$ cat src/rtl/i2c_defines.sv
//==============================================================================
// Module      : i2c_defines (package)
// Description : Shared register addresses, CTR/CR/SR bit indices and reset
//               constants for the I2C Wishbone register front-end.
// Revision    : 1.0 - initial release
//==============================================================================
`default_nettype none

package i2c_defines;

    // Wishbone register addresses
    localparam logic [2:0] c_ADR_PRERLO = 3'd0;
    localparam logic [2:0] c_ADR_PRERHI = 3'd1;
    localparam logic [2:0] c_ADR_CTR    = 3'd2;
    localparam logic [2:0] c_ADR_TXRX   = 3'd3;   // write TXR / read RXR
    localparam logic [2:0] c_ADR_CRSR   = 3'd4;   // write CR  / read SR

    // CTR bit indices
    localparam int c_CTR_EN   = 7;
    localparam int c_CTR_IEN  = 6;
    localparam int c_CTR_SRST = 0;

    // CR bit indices
    localparam int c_CR_START = 7;
    localparam int c_CR_STOP  = 6;
    localparam int c_CR_READ  = 5;
    localparam int c_CR_WRITE = 4;
    localparam int c_CR_IACK  = 0;

    // Status bit index of arbitration-lost
    localparam int c_ST_AL = 5;

    // Prescaler reset value
    localparam logic [15:0] c_PRER_RST = 16'hFFFF;

endpackage

`default_nettype wire

$ cat src/rtl/i2c_prescaler.sv
//==============================================================================
// Module      : i2c_prescaler
// Description : 16-bit down-counter reloaded from PRER. Emits a one-cycle
//               tick every PRER+1 clocks while enabled; PRER=0 gives a
//               constant-high tick. Disabled: counter held at PRER, tick=0.
// Ports       : clk   - clock
//               rst_  - asynchronous active-low reset
//               en    - prescaler enable (CTR.EN)
//               prer  - reload value
//               tick  - prescaler tick output
// Revision    : 1.0 - initial release
//==============================================================================
`default_nettype none

module i2c_prescaler
    import i2c_defines::*;
(
    input  logic        clk,
    input  logic        rst_,
    input  logic        en,
    input  logic [15:0] prer,
    output logic        tick
);

    logic [15:0] r_cnt;
    logic        r_tick;
    logic        w_zero;

    assign w_zero = (r_cnt == 16'd0);

    // While disabled the counter sits at PRER, so the first tick after
    // enabling lands exactly PRER+1 cycles later.
    always_ff @(posedge clk or negedge rst_) begin
        if (!rst_) begin
            r_cnt  <= c_PRER_RST;
            r_tick <= 1'b0;
        end else if (!en) begin
            r_cnt  <= prer;
            r_tick <= 1'b0;
        end else begin
            r_tick <= w_zero;
            r_cnt  <= w_zero ? prer : (r_cnt - 16'd1);
        end
    end

    // Gate with en so the tick drops in the same cycle EN is cleared.
    assign tick = r_tick & en;

endmodule

`default_nettype wire

$ cat src/rtl/i2c_wb_regs.sv
//==============================================================================
// Module      : i2c_wb_regs
// Description : Wishbone register front-end for an I2C master core.
//               Holds PRER, CTR, TXR, RXR, CR, the interrupt flag, and the
//               clock prescaler; single-cycle acked Wishbone slave.
// Ports       : clk, rst_             - clock, async active-low reset
//               wb_*                  - Wishbone slave (adr 3b, data 8b)
//               din/cmd/wr_en         - TXR, CR, transmit-pending to core
//               master/nReset/scl_gen - CTR.EN, soft reset pulse, tick
//               dout/status           - received byte and core status
//               wr_done/rd_done       - byte transfer completion pulses
// Revision    : 1.0 - initial release
//==============================================================================
`default_nettype none

module i2c_wb_regs
    import i2c_defines::*;
(
    input  logic       clk,
    input  logic       rst_,
    // Wishbone slave
    input  logic [2:0] wb_adr_i,
    input  logic [7:0] wb_dat_i,
    output logic [7:0] wb_dat_o,
    input  logic       wb_we_i,
    input  logic       wb_stb_i,
    input  logic       wb_cyc_i,
    output logic       wb_ack_o,
    output logic       wb_inta_o,
    // Core side
    output logic [7:0] din,
    output logic [7:0] cmd,
    output logic       wr_en,
    output logic       master,
    output logic       nReset,
    output logic       scl_gen,
    input  logic [7:0] dout,
    input  logic [7:0] status,
    input  logic       wr_done,
    input  logic       rd_done
);

    logic        r_ack;
    logic        r_bus_hold;
    logic [7:0]  r_dat_o;
    logic [15:0] r_prer;
    logic        r_en;
    logic        r_ien;
    logic [7:0]  r_txr;
    logic [7:0]  r_rxr;
    logic [3:0]  r_cmd;
    logic        r_wr_en;
    logic        r_irq;
    logic        r_nreset;
    logic        r_al_d;

    logic        w_req;
    logic        w_acc;
    logic        w_wr;
    logic        w_wr_prlo;
    logic        w_wr_prhi;
    logic        w_wr_ctr;
    logic        w_wr_txr;
    logic        w_wr_cr;
    logic        w_srst;
    logic        w_iack;
    logic        w_al_rise;
    logic        w_cmd_clr;
    logic        w_irq_set;
    logic        w_tick;
    logic [7:0]  w_rd_data;

    //--------------------------------------------------------------------------
    // Bus decode
    //--------------------------------------------------------------------------
    assign w_req = wb_cyc_i & wb_stb_i;
    // r_bus_hold is set by reset and released once the bus goes idle, so a
    // strobe left over from an access interrupted by reset is never
    // re-accepted after reset release.
    assign w_acc = w_req & ~r_ack & ~r_bus_hold;
    assign w_wr  = w_acc & wb_we_i;

    assign w_wr_prlo = w_wr & (wb_adr_i == c_ADR_PRERLO) & ~r_en;
    assign w_wr_prhi = w_wr & (wb_adr_i == c_ADR_PRERHI) & ~r_en;
    assign w_wr_ctr  = w_wr & (wb_adr_i == c_ADR_CTR);
    assign w_wr_txr  = w_wr & (wb_adr_i == c_ADR_TXRX);
    assign w_wr_cr   = w_wr & (wb_adr_i == c_ADR_CRSR);
    assign w_srst    = w_wr_ctr & wb_dat_i[c_CTR_SRST];
    assign w_iack    = w_wr_cr & wb_dat_i[c_CR_IACK];

    assign w_al_rise = status[c_ST_AL] & ~r_al_d;
    assign w_cmd_clr = rd_done | wr_done | w_al_rise | ~r_en;
    assign w_irq_set = rd_done | wr_done | w_al_rise;

    always_comb begin
        w_rd_data = 8'h00;
        case (wb_adr_i)
            c_ADR_PRERLO: w_rd_data = r_prer[7:0];
            c_ADR_PRERHI: w_rd_data = r_prer[15:8];
            c_ADR_CTR:    w_rd_data = {r_en, r_ien, 6'b000000};
            c_ADR_TXRX:   w_rd_data = r_rxr;
            c_ADR_CRSR:   w_rd_data = {status[7:1], r_irq};
            default:      w_rd_data = 8'h00;
        endcase
    end

    //--------------------------------------------------------------------------
    // Wishbone handshake
    //--------------------------------------------------------------------------
    always_ff @(posedge clk or negedge rst_) begin
        if (!rst_) begin
            r_ack      <= 1'b0;
            r_bus_hold <= 1'b1;
            r_dat_o    <= 8'h00;
        end else begin
            r_ack <= w_acc;
            if (!w_req) begin
                r_bus_hold <= 1'b0;
            end
            if (w_acc) begin
                r_dat_o <= w_rd_data;
            end
        end
    end

    //--------------------------------------------------------------------------
    // Configuration registers (untouched by soft reset)
    //--------------------------------------------------------------------------
    always_ff @(posedge clk or negedge rst_) begin
        if (!rst_) begin
            r_prer <= c_PRER_RST;
            r_en   <= 1'b0;
            r_ien  <= 1'b0;
            r_txr  <= 8'h00;
            r_rxr  <= 8'h00;
        end else begin
            if (w_wr_prlo) begin
                r_prer[7:0] <= wb_dat_i;
            end
            if (w_wr_prhi) begin
                r_prer[15:8] <= wb_dat_i;
            end
            if (w_wr_ctr) begin
                r_en  <= wb_dat_i[c_CTR_EN];
                r_ien <= wb_dat_i[c_CTR_IEN];
            end
            if (w_wr_txr) begin
                r_txr <= wb_dat_i;
            end
            if (rd_done) begin
                r_rxr <= dout;
            end
        end
    end

    //--------------------------------------------------------------------------
    // Command, transmit-pending, interrupt and soft-reset state
    //--------------------------------------------------------------------------
    always_ff @(posedge clk or negedge rst_) begin
        if (!rst_) begin
            r_cmd    <= 4'h0;
            r_wr_en  <= 1'b0;
            r_irq    <= 1'b0;
            r_nreset <= 1'b0;
            r_al_d   <= 1'b0;
        end else begin
            r_nreset <= w_srst;
            r_al_d   <= status[c_ST_AL];

            if (w_srst) begin
                r_cmd   <= 4'h0;
                r_wr_en <= 1'b0;
                r_irq   <= 1'b0;
            end else begin
                // A CR write beats any simultaneous clear condition.
                if (w_wr_cr) begin
                    r_cmd <= wb_dat_i[c_CR_START:c_CR_WRITE];
                end else if (w_cmd_clr) begin
                    r_cmd <= 4'h0;
                end

                // A TXR write beats a simultaneous wr_done.
                if (w_wr_txr) begin
                    r_wr_en <= 1'b1;
                end else if (wr_done) begin
                    r_wr_en <= 1'b0;
                end

                // A new event beats a simultaneous IACK.
                if (w_irq_set) begin
                    r_irq <= 1'b1;
                end else if (w_iack) begin
                    r_irq <= 1'b0;
                end
            end
        end
    end

    //--------------------------------------------------------------------------
    // Prescaler
    //--------------------------------------------------------------------------
    i2c_prescaler u_prescaler (
        .clk  (clk),
        .rst_ (rst_),
        .en   (r_en),
        .prer (r_prer),
        .tick (w_tick)
    );

    //--------------------------------------------------------------------------
    // Outputs
    //--------------------------------------------------------------------------
    assign wb_ack_o  = r_ack;
    assign wb_dat_o  = r_dat_o;
    assign wb_inta_o = r_irq & r_ien;
    assign din       = r_txr;
    assign cmd       = {r_cmd, 4'b0000};
    assign wr_en     = r_wr_en;
    assign master    = r_en;
    assign nReset    = r_nreset;
    assign scl_gen   = w_tick;

endmodule

`default_nettype wire

$ cat config.mk
export PLATFORM = asap7
export DESIGN_NAME = i2c_wb_regs
export DESIGN_NICKNAME = d
export VERILOG_FILES = /design/src/rtl/i2c_defines.sv /design/src/rtl/i2c_prescaler.sv /design/src/rtl/i2c_wb_regs.sv
export SDC_FILE = /design/constraint.sdc
export NUM_CORES = 1
export LEC_CHECK = 0
export CORE_ASPECT_RATIO = 1.75
export CORE_UTILIZATION = 60
export CORNER = BC
export CTS_CLUSTER_SIZE = 12
export DETAILED_ROUTE_END_ITERATION = 8
export DONT_BUFFER_PORTS = 1
export PLACE_DENSITY = 0.81
export SYNTH_ARGS = -nofsm -noshare
export SYNTH_HDL_FRONTEND = slang
export SYNTH_SLANG_ARGS = --single-unit
$ cat constraint.sdc
# times in ps, capacitances in fF
create_clock -name clk -period 250 [get_ports clk]
set_input_delay 37.5 -clock clk [delete_from_list [all_inputs] [get_ports clk]]
set_output_delay 37.5 -clock clk [all_outputs]
set_load 1 [all_outputs]
==> metrics, run 1 <==
clock share of power=0.262; Power, Total=1.07 mW; Tcrit/Tclk final=0.862; die width=8.99 um; Hold Path Class=input port to flop; placed cell area=55.4 sq um; antenna viol nets, final=0; Synth cell types=37; max cap viols=0; I/O pins=64; post-synthesis sequential area ratio=0.510; Sequential Power Share=0.495; layout cell share with drive strength beyond 1=0.294; Comb power frac=0.244; drt pass-1 iters=4; Bufs on Longest Clock Path=2; FILL cells=424; DR vias/cell=6.34; starting DRC count in detailed routing=98; WL/cell=1.89 um; FFs w/ async S/R, synth=1.00; area delta synth->final=15.9%; Placement Rows=45; Psw=0.327 mW; max-slew violations=0; max_slew headroom=0.669; vias in the first global route=3159; drt drc=0; CTS buffer count=9; area of the die=128 sq um; # nets final=460; total area of sequential cells=26.2 sq um; post-synth top area cell=DFFASRHQNx1; Final Cell Area=59.5 sq um; CP Max Fanout=14; Post-Syn Area=51.3 sq um; Power Dens Cells=18000 nW/um^2; Die H=14.2 um; Setup TNS=0 ps; final hold slack=3.92 ps; crit path launch type=flop; Sw Share=0.307; GRT Overall Usage=0.100; pre-CTS setup slack=41.9 ps; Starting Density=0.611; CP Class=flop to flop; Vias=3290; Reg clk slew, reported paths=15 ps; clk_skew=2.65 ps; DRT Wirelength=982 um; GRT overflow=0; Core ar.=84.0 sq um; # Post-CTS Setup Buffers=0; CTS H-tree depth=3; #FFs+latches synth=69; Final min period=216 ps; area share of the largest cell type after synthesis=0.510; Ant. Diodes=0; Syn Inst Count=328; Pint=0.740 mW; P_leak=28.5 nW; GPL Wtd Cong=0.561; first-pass GRT wire length=1540 um; largest cells by area after synthesis=DFFASRHQNx1 (51%), OA21x2 (6.0%), NOR2x1 (5.5%); clock sinks=69; endpoint class of the critical path=flop; clock root buffer master=BUFx4; setup violators final=0; Multi-input gate area=21.7 sq um; post-detail-place hpwl=722 um; Worst-Margin Slew=106 ps; synth warn=1; number of hold violations in the final report=0; Avg Cell Area, Syn=0.156 sq um; Req. time, crit path=283 ps; Worst Slack Setup Final=34.5 ps; CTS tree=built; Worst Path Arrival=248 ps; clock latency on the worst-skew pair=46 ps; FMAX=4.64 GHz; Most used DFF post-synth=DFFASRHQNx1; Buffers on Ports=0; largest net degree at the start of global routing=70; maximum vdd ir drop=3650 uV; outcome=complete, no violations; unrepaired setup endpoints after global routing=false
[power by group through the flow]
stage / combinational (mW) / clock [mW] / sequential (mW)
finish: 0.260 / 0.280 / 0.528
global route: 0.271 / 0.293 / 0.532
detailed placement: 0.233 / 0 / 0.537
CTS: 0.259 / 0.280 / 0.528
floorplan: 0.236 / 0 / 0.522
global placement: 0.230 / 0 / 0.535
[layout make-up]
cell class	count	share of cell area
inverter	34	0.0262
clock inverter	1	0.00123
timing repair buffer	35	0.0451
multi-input combinational	204	0.365
tap	90	0.0441
clock buffer	13	0.0248
sequential	69	0.440
tie	73	0.0537
[kinds of logic after synthesis]
logic type      Yosys count  share of synthesized area
compound gates           89                      0.189
simple gates            101                      0.190
xor+xnor                 14                     0.0438
other cells               2                    0.00171
flops                    69                      0.510
buf+inv                  53                     0.0656
[final timing paths]
kind                                  start          end  slack (ps)  cells after the start
worst max register to register     wb_ack_o        wr_en          34                      7
min in group asynchronous              rst_       din[2]          12                      2
worst max-delay path               wb_ack_o        wr_en          34                      7
worst min register to register  wb_dat_o[3]  wb_dat_o[3]          40                      1
worst min-delay path               wb_stb_i   r_bus_hold           4                      2
max in group asynchronous              rst_   r_bus_hold         182                      2
[Yosys cell counts, types with 2 or more instances]
library cell	n
DFFASRHQNx1	69
INVx1	32
NOR2x1	32
NAND2x1	30
OA21x2	30
AO21x1	27
XNOR2x2	13
BUFx2	10
OR3x1	9
AND3x1	8
AOI21x1	8
AND2x2	7
OA22x2	6
AND4x1	5
BUFx3	5
OA211x2	5
AO22x1	4
OA222x2	4
AND5x1	2
AND5x2	2
BUFx4f	2
OAI21x1	2
OR2x2	2
[worst max-delay path, cell delays in order, from the launching register on]
cell,delay (ps)
DFFASRHQNx1,52
NAND3x2,31
INVx5,17
AND5x2,35
AND2x2,19
OR3x1,23
OAI21x1,6
BUFx2,15
[per-stage QoR]
stage                      util  std cells
final                     0.708        519
after global routing      0.708        519
after CTS                 0.705        516
after detailed placement  0.660        472
after global placement    0.660        472
after floorplan               -        399
[state kept, by name (all words and copies together) (netlist names)]
signal              count
r_cmd                   4
u_prescaler.r_cnt      16
master                  1
r_bus_hold              1
wb_ack_o                1
wb_dat_o                8
din                     8
r_al_d                  1
r_rxr                   8
r_irq                   1
u_prescaler.r_tick      1
r_prer                 16
r_ien                   1
wr_en                   1
nReset                  1
[layer usage]
metal,up-vias,part of all wire,wire length [um],track usage
M2,1800,0.29,282,0.178
M4,54,0.093,91,0.0392
M3,226,0.56,552,0.225
M5,0,0.057,56,0.0433
M1,1210,-,-,-
M7,-,0,0,0
M6,0,0,0,0
[cell usage in the layout (no fill, tap or decap), types with 2 or more instances in the layout]
master	netlist	final
XNOR2x2	13	13
OAI21x1	2	2
AND5x1	2	2
BUFx2	10	34
DFFASRHQNx1	69	69
OR3x1	9	9
OA21x2	30	30
TIELOx1	1	4
INVx1	32	32
TIEHIx1	1	69
OA211x2	5	5
BUFx3	5	2
AND4x1	5	5
AND2x2	7	7
BUFx8	0	2
NOR2x1	32	32
AO21x1	27	27
AO22x1	4	4
OA222x2	4	4
OR2x2	2	2
AND5x2	2	2
OA22x2	6	6
AOI21x1	8	8
BUFx4	0	9
AND3x1	8	8
NAND2x1	30	30
[timing repair]
action / CTS / global route
endpoints found under the hold margin: 111 / 4
endpoints found under the setup margin: 0 / 0
hold buffers: 30 / 3
No activity file was read; power rests on OpenSTA's default activity.
==> run 2: changes to the inputs <==
--- a/config.mk
+++ b/config.mk
@@ -11,7 +11,7 @@
 export CTS_CLUSTER_SIZE = 12
 export DETAILED_ROUTE_END_ITERATION = 8
 export DONT_BUFFER_PORTS = 1
-export PLACE_DENSITY = 0.81
+export PLACE_DENSITY = 0.78
 export SYNTH_ARGS = -nofsm -noshare
 export SYNTH_HDL_FRONTEND = slang
 export SYNTH_SLANG_ARGS = --single-unit
==> run 2 against run 1 <==
Compared with the run above:
- critical path depth did not move
- global-route usage barely moved
- register-to-register slack got worse by 2 ps
- first-iteration DRC count fell by 28%
- final area rose by 0.47%
- combinational power rose by 2%
- non-clock buffer count fell by 1
- largest cell class unchanged
- clock skew rose by 0.64 ps
- critical path type unchanged
- worst hold slack got worse by 1.3 ps
- power rose by 3.6%
- setup slack got worse by 2.2 ps
==> metrics, run 2 (synthesis gave the netlist of run 1 again) <==
GRT Overall Usage=0.100; clock sinks=69; DR vias/cell=6.41; Psw=0.328 mW; max_slew headroom=0.663; area delta synth->final=16.4%; vias in the first global route=3251; layout cell share with drive strength beyond 1=0.294; Setup TNS=0 ps; GPL Wtd Cong=0.562; Comb power frac=0.239; r2r setup slk=32 ps; max-slew violations=0; maximum vdd ir drop=4080 uV; clk_skew=3.29 ps; CTS H-tree depth=3; CTS buffer count=9; I/O pins=64; FMAX=4.59 GHz; GRT overflow=0; first-pass GRT wire length=1550 um; crit path launch type=flop; unrepaired setup endpoints after global routing=false; placed cell area=55.5 sq um; Worst-Margin Slew=108 ps; CTS tree=built; most frequent cells in the layout=DFFASRHQNx1 (69), TIEHIx1 (69), INVx1 (32), NOR2x1 (32), BUFx2 (32); FILL cells=425; Final Cell Area=59.7 sq um; Sw Share=0.297; P_leak=28.7 nW; Buffers on Ports=0; Largest regs=r_prer (16), u_prescaler.r_cnt (16); Vias=3326; Core ar.=84.0 sq um; antenna viol nets, final=0; Reg2Reg Depth=7; Power Dens Cells=18500 nW/um^2; Placement Rows=45; clock share of power=0.283; Bufs on Longest Clock Path=2; CP Class=flop to flop; clock latency on the worst-skew pair=47 ps; starting DRC count in detailed routing=71; CP Max Fanout=14; Worst setup startpoint=wb_ack_o; Sequential Power Share=0.478; largest net degree at the start of global routing=70; Setup crit end=wr_en; endpoint class of the critical path=flop; Req. time, crit path=282 ps; Tcrit/Tclk final=0.871; worst r2r src=wb_ack_o; setup violators final=0; Die H=14.2 um; WL/cell=1.87 um; # nets final=459; Pint=0.778 mW; area of the die=128 sq um; worst r2r dst=wr_en; Final min period=218 ps; Starting Density=0.611; max cap viols=0; DRT Wirelength=972 um; post-detail-place hpwl=720 um; clock root buffer master=BUFx4; Hold Path Class=input port to flop; drt pass-1 iters=3; Reg clk slew, reported paths=15 ps; drt drc=0; outcome=complete, no violations; Worst Path Arrival=250 ps; Ant. Diodes=0; die width=8.99 um; number of hold violations in the final report=0
run 2: cell count changes in the layout (fill, tap and decap cells not counted):
cell	delta
BUFx2	-2
BUFx8	+2
BUFx6f	+1
INVx3	-1
run 2: per-stage QoR:
stage                     power [mW]   util  std cells  setup slack (ps)  hold slack (ps)
after global routing            1.13  0.711        519              27.4            0.194
after CTS                       1.10  0.710        518              35.5             1.15
after global placement         0.772  0.661        473              42.9             25.9
after floorplan                0.758      -        399              62.9             11.7
after detailed placement       0.776  0.661        473              41.2             25.6
final                           1.11  0.711        519              32.3             2.63
run 2: what timing repair did:
item / 4_1_cts / 5_1_grt
endpoints found under the setup margin: 0 / 0
hold buffers: 30 / 1
setup buffers: 0 / 0
hold endpoints to repair: 111 / 3
run 2: per-layer routing:
layer  up-vias  wire [um]  track usage
M5           0         64       0.0510
M7           -          0            0
M6           0          0            0
M2        1845        283        0.175
M4          60         85       0.0352
M3         212        539        0.226
M1        1209          -            -
run 2: worst min-delay path by stage:
stage | from | to | slack [ps] | depth (start not counted)
floorplan | rst_ | r_bus_hold | 12 | 0
global placement | rst_ | u_prescaler.r_cnt[12] | 26 | 0
CTS | status[5] | r_al_d | 1 | 2
global route | status[5] | r_al_d | 0.2 | 2
finish | wb_adr_i[1] | wb_dat_o[3] | 3 | 2
detailed placement | rst_ | u_prescaler.r_cnt[13] | 26 | 0
run 2: final cells by class:
| type | instances | area, sq um | area share |
|---|---|---|---|
| tie cells | 73 | 3.19 | 0.0535 |
| multi-input cells | 204 | 21.7 | 0.363 |
| clock buffers | 15 | 1.82 | 0.0305 |
| inverters | 34 | 1.56 | 0.0261 |
| well taps | 90 | 2.62 | 0.0439 |
| repair buffers | 34 | 2.68 | 0.0449 |
| flip-flops and latches | 69 | 26.2 | 0.438 |
run 2: critical path, cell delays in order, from the launching register on:
cell and delay, ps:
DFFASRHQNx1 52, NAND3x2 31, INVx5 18, AND5x2 34
AND2x2 19, OR3x1 23, OAI21x1 6, BUFx2 16
run 2: power by group through the flow:
stage / Clock, mW / Sequential [mW] / Combinational [mW]
2_1_floorplan: 0 / 0.522 / 0.236
3_3_place_gp: 0 / 0.536 / 0.236
3_5_place_dp: 0 / 0.538 / 0.238
4_1_cts: 0.312 / 0.529 / 0.264
5_1_grt: 0.324 / 0.534 / 0.277
6_report: 0.313 / 0.529 / 0.265
